**config.mk**
```make
export PLATFORM = asap7
export DESIGN_NAME = fp_sum_result_queue_flat
export DESIGN_NICKNAME = d
export VERILOG_FILES = /design/src/rtl/fp_sum_result_queue_pkg.sv /design/src/rtl/fp_sum_result_queue_if.sv /design/src/rtl/fp_sum_result_queue_fifo.sv /design/src/rtl/fp_sum_result_queue.sv /design/src/flat_wrapper.sv
export SDC_FILE = /design/constraint.sdc
export NUM_CORES = 1
export LEC_CHECK = 0
export BUFFER_PORTS_ARGS = -buffer_cell BUFx2_ASAP7_75t_R
export CAP_MARGIN = 10
export CORE_MARGIN = 1
export CORE_UTILIZATION = 66
export CORNER = BC
export CTS_CLUSTER_DIAMETER = 20
export DETAILED_ROUTE_END_ITERATION = 8
export PLACE_DENSITY = 0.95
export SLEW_MARGIN = 10
export SYNTH_ARGS = -nofsm -noshare
export SYNTH_HDL_FRONTEND = slang
export SYNTH_SLANG_ARGS = --single-unit
```
**constraint.sdc**
```tcl
# times in ps, capacitances in fF
create_clock -name clk_i -period 570 [get_ports clk_i]
set_input_delay 28.5 -clock clk_i [delete_from_list [all_inputs] [get_ports clk_i]]
set_output_delay 28.5 -clock clk_i [all_outputs]
set_load 5 [all_outputs]
```
**src/rtl/fp_sum_result_queue_pkg.sv**
```systemverilog
// ============================================================================
// Module : fp_sum_result_queue_pkg
// Brief  : Shared types for the FP summator result queue (float value, FIFO entry).
// Rev    : 1.0  initial release
// ============================================================================
`default_nettype none

package fp_sum_result_queue_pkg;

    localparam int FP_W     = 32;
    localparam int STATUS_W = 2;

    typedef struct packed {
        logic        sign;
        logic [7:0]  exp;
        logic [22:0] mant;
    } float_point_num;

    typedef struct packed {
        logic [STATUS_W-1:0] status;
        float_point_num      val;
    } fp_res_entry_t;

    function automatic fp_res_entry_t make_entry(input logic [STATUS_W-1:0] st,
                                                 input float_point_num      v);
        fp_res_entry_t e;
        e.status = st;
        e.val    = v;
        return e;
    endfunction

endpackage

`default_nettype wire

```
**src/rtl/fp_sum_result_queue_if.sv**
```systemverilog
// ============================================================================
// Module : fp_sum_result_queue_if
// Brief  : Issue, summator-answer and result handshake bundle for the result queue.
// Rev    : 1.0  initial release
// ============================================================================
`default_nettype none

interface fp_sum_result_queue_if
    import fp_sum_result_queue_pkg::*;
#(
    parameter int DEPTH = 8
) ();

    localparam int LVL_W = $clog2(DEPTH + 1);

    logic                vld_i;
    logic                issue_rdy_o;
    float_point_num      answer_i;
    logic [STATUS_W-1:0] num_status_i;
    logic                res_vld_o;
    logic                res_rdy_i;
    float_point_num      res_o;
    logic [STATUS_W-1:0] res_status_o;
    logic [LVL_W-1:0]    level_o;
    logic                overflow_o;

    // Queue side
    modport master (
        input  vld_i, answer_i, num_status_i, res_rdy_i,
        output issue_rdy_o, res_vld_o, res_o, res_status_o, level_o, overflow_o
    );

    // Issuer / summator / consumer side
    modport slave (
        output vld_i, answer_i, num_status_i, res_rdy_i,
        input  issue_rdy_o, res_vld_o, res_o, res_status_o, level_o, overflow_o
    );

endinterface

`default_nettype wire

```
**src/rtl/fp_sum_result_queue_fifo.sv**
```systemverilog
// ============================================================================
// Module : fp_res_fifo
// Brief  : DEPTH-entry synchronous in-order FIFO of fp_res_entry_t; rdata is zero when empty.
// Rev    : 1.0  initial release
// ============================================================================
`default_nettype none

module fp_res_fifo
    import fp_sum_result_queue_pkg::*;
#(
    parameter  int DEPTH = 8,
    localparam int LVL_W = $clog2(DEPTH + 1),
    localparam int PTR_W = $clog2(DEPTH)
) (
    input  wire logic             clk_i,
    input  wire logic             rst_i,
    input  wire logic             push,
    input  wire logic             pop,
    input  wire fp_res_entry_t    wdata,
    output fp_res_entry_t         rdata,
    output logic [LVL_W-1:0]      level,
    output logic                  full,
    output logic                  empty
);

    fp_res_entry_t      mem [DEPTH];
    logic [PTR_W-1:0]   wr_ptr;
    logic [PTR_W-1:0]   rd_ptr;
    logic [LVL_W-1:0]   level_q;
    logic               do_push;
    logic               do_pop;

    assign full    = (level_q == LVL_W'(DEPTH));
    assign empty   = (level_q == '0);
    assign level   = level_q;
    assign do_pop  = pop & ~empty;
    // A push at full only lands when the same cycle frees a slot
    assign do_push = push & (~full | do_pop);
    assign rdata   = empty ? '0 : mem[rd_ptr];

    always_ff @(posedge clk_i) begin
        if (do_push) begin
            mem[wr_ptr] <= wdata;
        end
    end

    always_ff @(posedge clk_i or negedge rst_i) begin
        if (!rst_i) begin
            wr_ptr  <= '0;
            rd_ptr  <= '0;
            level_q <= '0;
        end else begin
            if (do_push) begin
                wr_ptr <= wr_ptr + PTR_W'(1);
            end
            if (do_pop) begin
                rd_ptr <= rd_ptr + PTR_W'(1);
            end
            case ({do_push, do_pop})
                2'b10:   level_q <= level_q + LVL_W'(1);
                2'b01:   level_q <= level_q - LVL_W'(1);
                default: level_q <= level_q;
            endcase
        end
    end

endmodule

`default_nettype wire

```
**src/rtl/fp_sum_result_queue.sv**
```systemverilog
// ============================================================================
// Module : fp_sum_result_queue
// Brief  : Tracks ops issued to a fixed-latency FP summator and queues {status, answer}
//          in order behind a valid/ready port, with credit-based issue_rdy_o.
//          Optional macro FP_RESQ_BYPASS_EN: empty-queue answers bypass straight to res_o.
// Rev    : 1.0  initial release
// ============================================================================
`default_nettype none

module fp_sum_result_queue
    import fp_sum_result_queue_pkg::*;
#(
    parameter int LATENCY = 4,
    parameter int DEPTH   = 8
) (
    input  wire logic               clk_i,
    input  wire logic               rst_i,
    fp_sum_result_queue_if.master   bus
);

    localparam int LVL_W = $clog2(DEPTH + 1);
    localparam int CNT_W = $clog2(LATENCY + 1);
    localparam int SUM_W = ((CNT_W > LVL_W) ? CNT_W : LVL_W) + 1;

`ifdef FP_RESQ_BYPASS_EN
    localparam bit BYPASS = 1'b1;
`else
    localparam bit BYPASS = 1'b0;
`endif

    logic [LATENCY-1:0] dly_q;
    logic               tap;
    logic [CNT_W-1:0]   inflight_q;
    logic               overflow_q;
    logic [SUM_W-1:0]   committed;

    logic               fifo_push;
    logic               fifo_pop;
    logic               fifo_full;
    logic               fifo_empty;
    logic [LVL_W-1:0]   fifo_level;
    fp_res_entry_t      head;
    fp_res_entry_t      wentry;
    fp_res_entry_t      res_ent;
    logic               res_vld;

    // Valid delay line mirroring the summator pipeline
    generate
        if (LATENCY == 1) begin : g_dly_one
            always_ff @(posedge clk_i or negedge rst_i) begin
                if (!rst_i) begin
                    dly_q <= '0;
                end else begin
                    dly_q <= bus.vld_i;
                end
            end
        end else begin : g_dly_multi
            always_ff @(posedge clk_i or negedge rst_i) begin
                if (!rst_i) begin
                    dly_q <= '0;
                end else begin
                    dly_q <= {dly_q[LATENCY-2:0], bus.vld_i};
                end
            end
        end
    endgenerate

    assign tap = dly_q[LATENCY-1];

    always_ff @(posedge clk_i or negedge rst_i) begin
        if (!rst_i) begin
            inflight_q <= '0;
        end else begin
            case ({bus.vld_i, tap})
                2'b10:   inflight_q <= inflight_q + CNT_W'(1);
                2'b01:   inflight_q <= inflight_q - CNT_W'(1);
                default: inflight_q <= inflight_q;
            endcase
        end
    end

    // Credit covers every op that will eventually need a slot; pops are credited next cycle
    assign committed       = SUM_W'(inflight_q) + SUM_W'(fifo_level);
    assign bus.issue_rdy_o = (committed < SUM_W'(DEPTH));

    assign wentry = make_entry(bus.num_status_i, bus.answer_i);

    always_comb begin
        res_vld   = ~fifo_empty;
        res_ent   = head;
        fifo_push = tap;
        fifo_pop  = ~fifo_empty & bus.res_rdy_i;
        if (BYPASS && fifo_empty && tap) begin
            res_vld   = 1'b1;
            res_ent   = wentry;
            fifo_push = ~bus.res_rdy_i;
        end
    end

    always_ff @(posedge clk_i or negedge rst_i) begin
        if (!rst_i) begin
            overflow_q <= 1'b0;
        end else if (tap && fifo_full && !fifo_pop) begin
            overflow_q <= 1'b1;
        end
    end

    fp_res_fifo #(
        .DEPTH (DEPTH)
    ) u_fifo (
        .clk_i (clk_i),
        .rst_i (rst_i),
        .push  (fifo_push),
        .pop   (fifo_pop),
        .wdata (wentry),
        .rdata (head),
        .level (fifo_level),
        .full  (fifo_full),
        .empty (fifo_empty)
    );

    assign bus.res_vld_o    = res_vld;
    assign bus.res_o        = res_ent.val;
    assign bus.res_status_o = res_ent.status;
    assign bus.level_o      = fifo_level;
    assign bus.overflow_o   = overflow_q;

endmodule

`default_nettype wire

```
**src/flat_wrapper.sv**
```systemverilog
// flat-port wrapper written by rule: the top's interface ports become plain ports
module fp_sum_result_queue_flat import fp_sum_result_queue_pkg::*;
#(
    parameter int LATENCY = 4,
    parameter int DEPTH   = 8
)
  (clk_i, rst_i, bus_vld_i, bus_answer_i, bus_num_status_i, bus_res_rdy_i, bus_issue_rdy_o, bus_res_vld_o, bus_res_o, bus_res_status_o, bus_level_o, bus_overflow_o);
  fp_sum_result_queue_if #(.DEPTH(DEPTH)) bus_i ();
  input  wire logic clk_i;
  input  wire logic rst_i;
  input wire logic [$bits(bus_i.vld_i)-1:0] bus_vld_i;
  input wire logic [$bits(bus_i.answer_i)-1:0] bus_answer_i;
  input wire logic [$bits(bus_i.num_status_i)-1:0] bus_num_status_i;
  input wire logic [$bits(bus_i.res_rdy_i)-1:0] bus_res_rdy_i;
  output wire logic [$bits(bus_i.issue_rdy_o)-1:0] bus_issue_rdy_o;
  output wire logic [$bits(bus_i.res_vld_o)-1:0] bus_res_vld_o;
  output wire logic [$bits(bus_i.res_o)-1:0] bus_res_o;
  output wire logic [$bits(bus_i.res_status_o)-1:0] bus_res_status_o;
  output wire logic [$bits(bus_i.level_o)-1:0] bus_level_o;
  output wire logic [$bits(bus_i.overflow_o)-1:0] bus_overflow_o;
  assign bus_i.vld_i = bus_vld_i;
  assign bus_i.answer_i = bus_answer_i;
  assign bus_i.num_status_i = bus_num_status_i;
  assign bus_i.res_rdy_i = bus_res_rdy_i;
  assign bus_issue_rdy_o = bus_i.issue_rdy_o;
  assign bus_res_vld_o = bus_i.res_vld_o;
  assign bus_res_o = bus_i.res_o;
  assign bus_res_status_o = bus_i.res_status_o;
  assign bus_level_o = bus_i.level_o;
  assign bus_overflow_o = bus_i.overflow_o;
  fp_sum_result_queue #(.LATENCY(LATENCY), .DEPTH(DEPTH)) u_core (.clk_i(clk_i), .rst_i(rst_i), .bus(bus_i));
endmodule
```
# Word level (Yosys, flattened, before mapping)
# Memory sizes are Yosys's and may differ from the RTL's.
# Index checks and enable logic that the tools add are counted.
# Widths: inputs -> output; s select.
# word_totals
in_bits	38
mem_bits_rw	272
reg_bits	18
output_inout_bits	41
n_memories	1
wordCells	37
# mem_list
memory	depth	width	rd	rd_ports_with_merged_regs	write_ports	line	rtl
u_core.u_fifo.mem	8	34	1	0	1	fp_sum_result_queue_fifo.sv:26	fp_res_entry_t mem [DEPTH];
# classes
n_eq_ne	5
order_cmp	1
muxes	5
bitwise	6
add_sub_neg	7
n_reduce_logical	6
# op_table
operator	n
$mux 34	1
$add 3x1->3 const B	3
$pmux 4 s2	1
$pmux 3 s2	1
$add 3x4->5	1
$lt 5x4->1 const B	1
$add 4x1->4 const B	1
$eq 2x1->1 const B	2
$eq 2x2->1 const B	2
$eq 4x4->1 const B	1
$logic_not 4->1	1
$reduce_bool 2->1	2
$sub 4x1->4 const B	1
$and 1x1->1	3
$sub 3x1->3 const B	1
$logic_and 1x1->1	2
$mux 1	2
$not 1->1	2
$logic_not 1->1	1
$or 1x1->1	1

# Logic depth before layout (Yosys ltp)
# Gate-level depths: netlist (run 1).
# logic_depth
depth_word	8
depth_mapped	8
depth_no_buf	7

# By module
# From an unflattened synthesis (run 1), not the netlist that was laid out.
# hier_totals
hier_cells	1645
hier_area_um2	208.888
# by_module_without_submodules
module	seq_area_each_um2	cells_per_inst	area_per_inst_um2	instances
fp_res_fifo	83.106	1607	203.318	1
fp_sum_result_queue	3.033	38	5.570	1

# Least setup slack after synthesis (run 1)
# No wires, ideal clock.
# synth_path
path_type	reg2reg
from	register u_core.u_fifo.level_q[0], in the netlist u_core.u_fifo.level[0]
to	register u_core.u_fifo.level_q[2], in the netlist u_core.u_fifo.level[2]
n_path_buf	0
setup_ps	5.3
t_required_ps	564.7
path_stages_with_launch	8
path_slack_ps	362.0
t_arrival_ps	202.7
period_less_slack_ps	208.0
path_cell_list	DFFASRHQNx1 > AND4x1 > NOR2x1 > FAx1 > AND3x1 > INVx1 > OA211x2 > AO21x1
# synth_between
elab_chain_len	8
word_cells_on_any_way	14
cone_classes	2 x add/sub; 3 x eq/ne; 1 x mux; 6 x bitwise; 2 x reduce/logical
# synth_lines
item	line	rtl
start: declaration	fp_sum_result_queue_fifo.sv:29	logic [LVL_W-1:0] level_q;
start signal: assignment	fp_sum_result_queue_fifo.sv:60	2'b10: level_q <= level_q + LVL_W'(1);
start signal: assignment	fp_sum_result_queue_fifo.sv:61	2'b01: level_q <= level_q - LVL_W'(1);
start signal: assignment	fp_sum_result_queue_fifo.sv:62	default: level_q <= level_q;
$logic_not 4->1	fp_sum_result_queue_fifo.sv:34	assign empty = (level_q == '0);
$not 1->1	fp_sum_result_queue_fifo.sv:36, fp_sum_result_queue.sv:92	
$and 1x1->1	fp_sum_result_queue.sv:92	fifo_pop = ~fifo_empty & bus.res_rdy_i;
$and 1x1->1	fp_sum_result_queue_fifo.sv:36	assign do_pop = pop & ~empty;
$or 1x1->1	fp_sum_result_queue_fifo.sv:38	assign do_push = push & (~full | do_pop);
$and 1x1->1	fp_sum_result_queue_fifo.sv:38	
$eq 2x1->1 or $eq 2x2->1 (tied branches)	fp_sum_result_queue_fifo.sv:59	case ({do_push, do_pop})
$pmux 4 s2 or $reduce_bool 2->1 (tied branches)	--	
# Parallel ways exist; a longest one is shown, timed or not.
# A chain may end at the register's enable or synchronous reset.

# Final worst setup path (run 1)
# layout_path
from	register u_core.u_fifo.rd_ptr[0]
to	output bus_res_o[2]
# layout_between
elab_chain_len	2
# layout_lines
item	line	rtl
start: declaration	fp_sum_result_queue_fifo.sv:28	logic [PTR_W-1:0] rd_ptr;
start signal: assignment	fp_sum_result_queue_fifo.sv:57	rd_ptr <= rd_ptr + PTR_W'(1);
$mem_v2 8x34	--	
$mux 34	fp_sum_result_queue_fifo.sv:39	assign rdata = empty ? '0 : mem[rd_ptr];
end: declaration	flat_wrapper.sv:17	output wire logic [$bits(bus_i.res_o)-1:0] bus_res_o;
# No other way between the ends.

==> impl_metrics.csv, run 1 <==
group,metric,value,unit
critical_path,worstPathRequired,542,ps
critical_path,startpoint,"u_core.u_fifo.rd_ptr[0]",
critical_path,crit_type,"flop to output pin",
yosys,syn_area,203,µm²
placement,gp_congestion,0.553,
power,combPwrFrac,50.1,%
clock_network,cts_setup_buffers,0,
power,pwr_density_cell,22000,nW/µm²
final_layout,antenna-diode-count,0,
critical_path,r2r_end,"u_core.u_fifo.mem[4][17]",
timing,worst_slack,148,ps
timing,rsz0062_at_grt,"false",
clock_network,worstSkewPairLatency,70,ps
routing,drt_iter0_markers,512,
yosys,ys_types,36,
routing,post_drt_wl_per_cell,2.27,µm
clock_network,ctsHoldBuffers,109,
timing,hold_viol,0,
timing,final-setup-viol-count,0,
timing,worst_slew_pin_slew,260,ps
critical_path,r2r_cells,4,
floorplan,fp.dieH,19.5,µm
yosys,yosysSeqAreaShare,42.4,%
min_path,min_delay_path_depth,4,
yosys,yosys_warnings,1,
routing,drcViolationCount,0,
min_path,min_from,"bus_answer_i[12]",
critical_path,ff2ff_setup_slack,245,ps
final_layout,stdcell_area,219,µm²
clock_network,cts_tree,"done",
placement,post-dp-hpwl,2.40,mm
placement,dp_slack,243,ps
routing,drt_pass1_iterations,4,
yosys,syn-instance-count,1641,
grt,track_usage,13.4,%
placement,place_area,202,µm²
clock_network,cts_buffers,34,
placement,portBuffers,78,
power,switching_share,36.5,%
yosys,avgSynthCellArea,0.124,µm²
clock_network,cts_sinks,290,
routing,wl,4.33,mm
final_layout,multi_input_area,94.6,µm²
power,p_leak,132,nW
status,outcome,"finished clean",
critical_path,startpoint_type,"flop",
floorplan,pin_count,79,
grt,grt_max_degree,119,
min_path,holdCritPathClass,"primary input to flop",
critical_path,path_buf_inv,2,
clock_network,cts_resized,0,
final_layout,num-nets-final,1796,
grt,grt_pass1_vias,13500,
timing,final.period_utilization,74.0,%
critical_path,critPathArrivalTime,393,ps
floorplan,dieArea,382,µm²
grt,grt_overflow,0,
timing,clock.fmax,2.37,GHz
critical_path,r2r-start,"u_core.dly_q[3]",
final_layout,areaGrowthSynthToFinish,7.94,%
timing,slew_headroom,18.7,%
final_layout,seq_area,86.1,µm²
critical_path,critical-path-top-delay-family,"buffers and inverters",
routing,num_vias,14900,
floorplan,die_w,19.5,µm
job,maxCapViolCount,0,
clock_network,cts.path.max_buffers,3,
timing,holdWs,2.70,ps
floorplan,rows,64,
grt,grt_pass1_wl,6.72,mm
critical_path,path_cells,"INVx2 > AO21x1 > AOI22x1 > AND3x1 > BUFx2",
power,p_seq_share,35.8,%
clock_network,clock-root-buffer,"BUFx4",
critical_path,crit_path_max_fanout,69,
clock_network,h-tree-depth,2,
power,ir_drop,6.24,mV
clock_network,path_clk_slew,12,ps
power,clockPowerShare,14.1,%
floorplan,coreArea,302,µm²
yosys,synth-seq-cells,290,
final_layout,fillers,1377,
critical_path,crit_path_top_delay_cell,"INVx2",
timing,period_needed,422,ps
routing,ant_nets,0,
routing,routed_via_density,7.82,
power,internal_power,3.06,mW
timing,drv_slew,0,
min_path,hold_end,"u_core.u_fifo.mem[5][12]",
power,switching_power,1.76,mW
critical_path,slowest_delay,94,ps
floorplan,initial_core_util,67.1,%
timing,skew,4.39,ps
timing,fin_tns_setup,0,ps
critical_path,critical_path.endpoint_type,"output pin",
final_layout,drive_gt1_share,29.6,%
[cell type report]
class | count | share of cell area (%)
Multi-Input combinational cell | 994 | 43.2
Sequential cell | 290 | 39.3
Timing Repair Buffer | 198 | 6.75
Inverter | 221 | 4.42
Clock buffer | 60 | 4.19
Tap cell | 128 | 1.70
Tie cell | 18 | 0.359
Clock inverter | 2 | 0.0666
[how the worst max path moves through the flow]
stage               cells after the start  slack (ps)                endpoint
CTS                                     5         165           bus_res_o[12]
global route                            5         145            bus_res_o[2]
global placement                        5         246           bus_res_o[12]
detailed placement                      5         243           bus_res_o[18]
floorplan                               7         362  u_core.u_fifo.level[2]
finish                                  5         148            bus_res_o[2]
[Yosys cell counts (all sizes together)]
library cell | number | area share [%]
INV | 221 | 4.8
OR5 | 1 | 0.057
AND4 | 2 | 0.10
OA21 | 38 | 1.9
XNOR2 | 8 | 0.63
FA | 1 | 0.10
OR2 | 3 | 0.17
DFFHQN | 272 | 39
AOI21 | 6 | 0.34
TIEHI | 1 | 0.022
OAI21 | 6 | 0.34
OA211 | 74 | 4.3
AOI22 | 34 | 2.4
BUF | 135 | 6.1
DFFASRHQN | 18 | 3.4
AND2 | 75 | 3.2
OR3 | 73 | 3.1
XOR2 | 2 | 0.16
NOR3 | 1 | 0.079
NOR2 | 106 | 4.6
AND3 | 177 | 7.7
NAND2 | 75 | 3.3
AO21 | 308 | 14
MAJ | 2 | 0.13
NAND3 | 1 | 0.14
OR4 | 1 | 0.050
[through the flow]
stage | util (%) | total power [mW] | instances
global placement | 66.6 | 4.06 | 1738
global route | 72.5 | 4.94 | 1911
floorplan | - | 3.82 | 1658
finish | 72.5 | 4.82 | 1911
detailed placement | 66.7 | 4.10 | 1739
CTS | 72.4 | 4.78 | 1910
[cells in the final DEF (no fill, tap or decap), types with 11 or more instances in the layout]
master / Yosys / final
INVx1: 220 / 220
OR3x1: 73 / 73
BUFx8: 0 / 32
AO21x2: 58 / 58
OA211x2: 74 / 74
DFFHQNx1: 272 / 272
AND3x1: 176 / 176
NAND2x1: 71 / 71
TIEHIx1: 1 / 18
OA21x2: 38 / 38
AO21x1: 250 / 250
BUFx2: 65 / 194
DFFASRHQNx1: 18 / 18
AND2x2: 75 / 75
BUFx4f: 5 / 11
NOR2x1: 105 / 105
AOI22x1: 34 / 34
[routing by layer]
metal  vias up  GRT usage [%]  wire length (µm)
M1        5638              -                 -
M2        7910           30.8              1410
M3        1297           28.6              2190
M4          98           2.98               639
M5           0           2.24                91
M6           0              0                 0
M7           -              0                 0
[cells by family after synthesis]
group / count (synthesis) / synth area share (%)
DFF: 290 / 42.4
and+or+nand+nor: 515 / 22.6
AOI/OAI and AO/OA: 466 / 23.0
xor gates and xnor gates: 10 / 0.790
adders and majority gates: 3 / 0.230
buffers and inverters: 356 / 10.9
other: 1 / 0.0216
[worst reg2reg max path: stages, from the launching register on]
cell and delay, ps:
DFFASRHQNx1 75, INVx1 35, OA211x2 78, NAND2x2 86, AO21x2 41
[power groups by stage]
stage / registers [mW] / logic (mW) / clock network (mW)
2_1_floorplan: 1.68 / 2.13 / 0
3_3_place_gp: 1.74 / 2.32 / 0
3_5_place_dp: 1.75 / 2.35 / 0
4_1_cts: 1.72 / 2.38 / 0.677
5_1_grt: 1.74 / 2.49 / 0.701
6_report: 1.73 / 2.41 / 0.680
[flip-flops by register name (all words and copies together) (netlist names)]
name	flops
u_core.dly_q	4
u_core.bus.overflow_o	1
u_core.u_fifo.level	4
u_core.u_fifo.rd_ptr	3
u_core.u_fifo.wr_ptr	3
u_core.u_fifo.mem	272
u_core.inflight_q	3
No activity file was read; power rests on OpenSTA's default activity.
==> run 2, diff against run 1 <==
Settings changed: ABC_AREA set to 1, CORE_UTILIZATION 66 to 61, PLACE_DENSITY 0.95 to 0.93.
Clock period 570 ps to 390 ps, I/O delays scaled along.
==> impl_metrics.csv, run 2 <==
group,metric,value,unit
status,outcome,"finished clean",
final_layout,drive_gt1_share,33.2,%
grt,track_usage,12.0,%
timing,slew_headroom,45.1,%
power,pwr_density_cell,30400,nW/µm²
final_layout,fillers,1400,
routing,route.m4.wl,481,µm
critical_path,slowest_delay,66,ps
critical_path,critical-path-top-delay-family,"buffers and inverters",
timing,final-setup-viol-count,0,
routing,m2_length,1.30,mm
routing,drcViolationCount,0,
routing,topRoutingLayerUsed,"M6",
critical_path,path_buf_inv,4,
yosys,synth_top_cells_by_area,"DFFHQNx1 (41%), OA21x2 (12%), NAND2x1 (11%)",
timing,clock.fmax,2.92,GHz
timing,hold_viol,0,
timing,skew,5.06,ps
critical_path,path_cells,"NAND2x1 > NOR2x1 > BUFx3 > INVx2 > BUFx3 > OAI21x1 > NOR2x1 > BUFx2",
routing,wl_m3,1.99,mm
clock_network,cts_setup_buffers,0,
timing,worst_slew_pin_slew,176,ps
yosys,syn-instance-count,1479,
critical_path,crit_path_top_delay_cell,"DFFASRHQNx1",
final_layout,top_register,"u_core.u_fifo.mem",
yosys,netlist_top_cells_count,"DFFHQNx1 (272), NAND2x1 (235), OA21x2 (226), AO21x1 (175), INVx1 (173)",
clock_network,h-tree-depth,2,
yosys,synthFlopType,"DFFHQNx1",
clock_network,path_clk_slew,12,ps
timing,period_needed,343,ps
floorplan,pin_count,79,
yosys,synth_top_area_cell,"DFFHQNx1",
floorplan,initial_core_util,62.2,%
grt,grt_pass1_wl,6.22,mm
critical_path,critical_path.endpoint_type,"output pin",
critical_path,startpoint,"u_core.u_fifo.level[2]",
timing,worst_slack,47.1,ps
yosys,avgSynthCellArea,0.132,µm²
critical_path,critPathArrivalTime,323,ps
critical_path,crit_type,"flop to output pin",
yosys,synth-seq-cells,290,
final_layout,mostFrequentLayoutCells,"DFFHQNx1 (272), BUFx2 (238), NAND2x1 (227), OA21x2 (226), AO21x1 (175)",
timing,final.period_utilization,87.9,%
timing,drv_slew,0,
clock_network,cts_buffers,34,
routing,post_drt_wl_per_cell,2.11,µm
floorplan,dieArea,394,µm²
yosys,yosys_warnings,1,
final_layout,largest_reg_flops,272,
grt,grt_max_degree,69,
critical_path,r2r_cells,8,
routing,drt_pass1_iterations,6,
final_layout,antenna-diode-count,0,
yosys,synthArstFlopShare,6.21,%
clock_network,cts_resized,0,
clock_network,clock-root-buffer,"BUFx4",
final_layout,areaGrowthSynthToFinish,12.9,%
final_layout,num-nets-final,1719,
routing,routed_via_density,7.47,
power,ir_drop,12.3,mV
timing,fin_tns_setup,0,ps
placement,gp_congestion,0.561,
routing,num_vias,13700,
floorplan,die_w,19.9,µm
clock_network,worstSkewPairLatency,70,ps
floorplan,coreArea,313,µm²
critical_path,ff2ff_setup_slack,79,ps
clock_network,cts_sinks,290,
grt,grt_overflow,0,
yosys,synth.most_common_cell,"DFFHQNx1",
timing,rsz0062_at_grt,"false",
final_layout,final_common_cell,"DFFHQNx1",
floorplan,fp.dieH,19.9,µm
routing,drt_iter0_markers,231,
power,p_leak,122,nW
placement,dp_slack,102,ps
placement,portBuffers,78,
yosys,yosysSeqAreaShare,44.3,%
critical_path,crit_path_max_fanout,26,
grt,grt_pass1_vias,12900,
floorplan,rows,65,
routing,ant_nets,0,
yosys,synth_top_area_share,40.8,%
clock_network,cts.path.max_buffers,3,
critical_path,r2r_end,"u_core.u_fifo.mem[6][10]",
yosys,syn_area,195,µm²
critical_path,startpoint_type,"flop",
clock_network,cts_tree,"done",
final_layout,utilization,70.2,%
placement,post-dp-hpwl,2.29,mm
job,maxCapViolCount,0,
yosys,ys_types,30,
min_path,holdCritPathClass,"primary input to asynchronous set/reset pin",
critical_path,r2r-start,"u_core.u_fifo.level[2]",
routing,wl,3.87,mm
critical_path,worstPathRequired,371,ps
[run 2: worst max-delay path by stage]
stage	end	depth (start not counted)	slack [ps]
after floorplan	bus_res_o[21]	6	156
after global placement	u_core.u_fifo.mem[6][8]	7	108
after detailed placement	u_core.u_fifo.mem[6][11]	7	102
after CTS	bus_res_o[3]	8	46
after global routing	bus_res_o[3]	8	34
final	bus_res_o[3]	8	47
[run 2: power by group]
part           internal (mW)  switching [mW]  leakage (nW)
clock                  0.542           0.403          7.28
combinational           1.55            1.77          73.4
sequential              2.07           0.357          41.5
total                   4.16            2.53           122
[run 2: final cells by class]
cell class	instances	area, µm²	area share [%]
multi-input cells	911	93.3	42.5
well taps	130	3.79	1.73
repair buffers	251	19.3	8.80
flip-flops and latches	290	86.1	39.2
inverters	174	7.64	3.48
tie cells	18	0.787	0.359
clock buffers	57	8.46	3.85
clock inverters	3	0.219	0.0996
[run 2: routing by layer]
layer,vias up,track usage [%]
M1,5258,-
M2,7355,27.5
M3,965,25.9
M4,111,2.31
M5,2,2.38
M6,0,0
M7,-,0
[run 2: worst reg2reg max path, stage delays in order, from the launching register on]
cell and delay (ps):
DFFASRHQNx1 66, NAND3x2 30, OAI21x1 26, NOR2x1 37, NAND2x2 35, BUFx6f 36
NAND2x1 42, OA21x2 18, BUFx2 13
[run 2: kinds of logic (layout without fill, tap and decap cells)]
family	count (synthesis)	after routing	share of synthesized area, %
other cells	1	18	0.0225
simple gates	355	355	16.2
xor+xnor	11	11	0.907
buf+inv	277	485	8.05
compound gates	544	544	30.4
flops	290	290	44.3
fa+ha+maj	1	1	0.105
[run 2: what timing repair did]
| item | in CTS | in global routing |
|---|---|---|
| hold buffers | 146 | 1 |
| hold endpoints to repair | 298 | 1 |
| endpoints found under the setup margin | 0 | 0 |
[run 2: through the flow]
stage	cells	instance area (µm²)	power [mW]	hold slack, ps
global placement	1627	200	5.60	25.1
finish	1834	220	6.69	1.53
detailed placement	1627	200	5.65	25.3
CTS	1833	220	6.67	0.209
global route	1834	220	6.87	0.643
floorplan	1496	195	5.17	2.60
==> run 3, diff against run 2 <==
Settings changed: CORE_UTILIZATION 61 to 40, PLACE_DENSITY 0.93 to 0.69.
==> impl_metrics.csv, run 3 (same netlist as run 2, synthesis figures left out) <==
group,metric,value,unit
power,p_seq_share,37.1,%
floorplan,fp.dieH,24.1,µm
placement,gp_congestion,0.534,
placement,portBuffers,78,
min_path,min_delay_path_depth,5,
timing,clock.fmax,2.79,GHz
final_layout,fillers,2364,
final_layout,areaGrowthSynthToFinish,11.2,%
floorplan,initial_core_util,40.5,%
final_layout,antenna-diode-count,0,
clock_network,cts_setup_buffers,0,
min_path,min_from,"bus_answer_i[6]",
critical_path,crit_path_max_fanout,27,
power,switching_power,2.49,mW
timing,final-setup-viol-count,0,
timing,slew_headroom,41.8,%
power,p_total,6.51,mW
critical_path,r2r_end,"u_core.u_fifo.mem[2][13]",
critical_path,worstPathRequired,371,ps
floorplan,rows,81,
critical_path,r2r-start,"u_core.u_fifo.level[2]",
critical_path,r2r_cells,8,
clock_network,clock-root-buffer,"BUFx8",
placement,place_area,201,µm²
routing,routed_via_density,7.26,
routing,m2_length,1.68,mm
grt,grt_max_degree,69,
floorplan,pin_count,79,
critical_path,ff2ff_setup_slack,91,ps
routing,drcViolationCount,0,
grt,grt_pass1_wl,6.39,mm
timing,drv_slew,0,
final_layout,drive_gt1_share,30.8,%
floorplan,die_w,24.1,µm
power,switching_share,38.3,%
job,maxCapViolCount,0,
critical_path,critical_path.endpoint_type,"output pin",
routing,ant_nets,0,
clock_network,worstSkewPairLatency,64,ps
timing,fin_tns_setup,0,ps
final_layout,top_register,"u_core.u_fifo.mem",
routing,drt_pass1_iterations,4,
routing,num_vias,13100,
routing,wl,4.03,mm
clock_network,cts.path.max_buffers,3,
clock_network,cts_buffers,16,
routing,wl_m3,1.98,mm
clock_network,path_clk_slew,15,ps
min_path,holdCritPathClass,"primary input to flop",
critical_path,startpoint_type,"flop",
critical_path,critPathArrivalTime,339,ps
grt,grt_pass1_vias,12100,
critical_path,startpoint,"u_core.u_fifo.rd_ptr[0]",
grt,track_usage,8.31,%
min_path,hold_end,"u_core.u_fifo.mem[3][6]",
routing,drt_iter0_markers,247,
timing,period_needed,358,ps
power,combPwrFrac,50.0,%
power,pwr_density_cell,30100,nW/µm²
timing,rsz0062_at_grt,"false",
power,p_leak,120,nW
routing,route.m4.wl,290,µm
timing,final.period_utilization,91.9,%
clock_network,cts_tree,"done",
timing,skew,5.32,ps
final_layout,largest_reg_flops,272,
final_layout,mostFrequentLayoutCells,"DFFHQNx1 (272), NAND2x1 (227), OA21x2 (226), BUFx2 (198), AO21x1 (175)",
final_layout,final_common_cell,"DFFHQNx1",
placement,post-dp-hpwl,2.43,mm
power,internal_power,4.02,mW
power,ir_drop,11.2,mV
floorplan,dieArea,578,µm²
power,clockPowerShare,12.9,%
clock_network,cts_sinks,290,
grt,grt_overflow,0,
final_layout,num-nets-final,1674,
clock_network,h-tree-depth,1,
routing,post_drt_wl_per_cell,2.23,µm
status,outcome,"finished clean",
routing,topRoutingLayerUsed,"M5",
timing,hold_viol,0,
timing,worst_slew_pin_slew,186,ps
final_layout,stdcell_area,216,µm²
critical_path,crit_type,"flop to output pin",
floorplan,coreArea,481,µm²
[run 3: metrics by stage]
stage	setup slack, ps	hold WS, ps	cells	utilization [%]
3_5_place_dp	88.8	25.0	1661	41.9
3_3_place_gp	93.0	25.0	1661	41.9
5_1_grt	20.7	0.268	1807	45.0
4_1_cts	31.9	0.795	1807	45.0
2_1_floorplan	156	2.60	1496	-
6_report	31.7	2.19	1807	45.0
[run 3: power by group through the flow]
stage / Sequential (mW) / Clock, mW / Combinational [mW]
6_report: 2.41 / 0.841 / 3.25
5_1_grt: 2.44 / 0.878 / 3.41
4_1_cts: 2.42 / 0.850 / 3.27
3_5_place_dp: 2.45 / 0 / 3.21
3_3_place_gp: 2.45 / 0 / 3.20
2_1_floorplan: 2.41 / 0 / 2.76
[run 3: worst max path at each step]
stage                                    end  cells past startpoint  slack, ps
floorplan                      bus_res_o[21]                      6        156
global placement    u_core.u_fifo.mem[2][11]                      8         93
detailed placement  u_core.u_fifo.mem[2][14]                      8         89
CTS                      bus_res_status_o[1]                      6         32
global route                    bus_res_o[1]                      6         21
finish                   bus_res_status_o[1]                      6         32
[run 3: critical path, stage by stage (launching register included)]
cell,delay (ps)
DFFASRHQNx1,70
NOR2x2,54
INVx1,64
OA21x2,29
AND3x1,19
NOR2x1,12
BUFx2,22
[run 3: layout make-up]
cell class                 count  area [µm²]  area share (%)
multi-input combinational    911        93.3            43.1
sequential                   290        86.1            39.8
clock inverter                 1      0.0729          0.0337
tie                           18       0.787           0.364
inverter                     174        7.64            3.53
tap                          162        4.72            2.18
clock buffer                  27        6.44            2.98
timing repair buffer         224        17.3            7.98
[run 3: per-layer routing]
| layer | track usage (%) | vias up |
|---|---|---|
| M1 | - | 5154 |
| M2 | 20.8 | 7285 |
| M3 | 17.3 | 610 |
| M4 | 0.951 | 68 |
| M5 | 1.30 | 0 |
| M6 | 0 | 0 |
| M7 | 0 | - |
[run 3: repair_timing]
item | 4_1_cts | 5_1_grt
gates resized for setup | 0 | 0
hold endpoints to repair | 295 | 0
hold buffers | 118 | 0
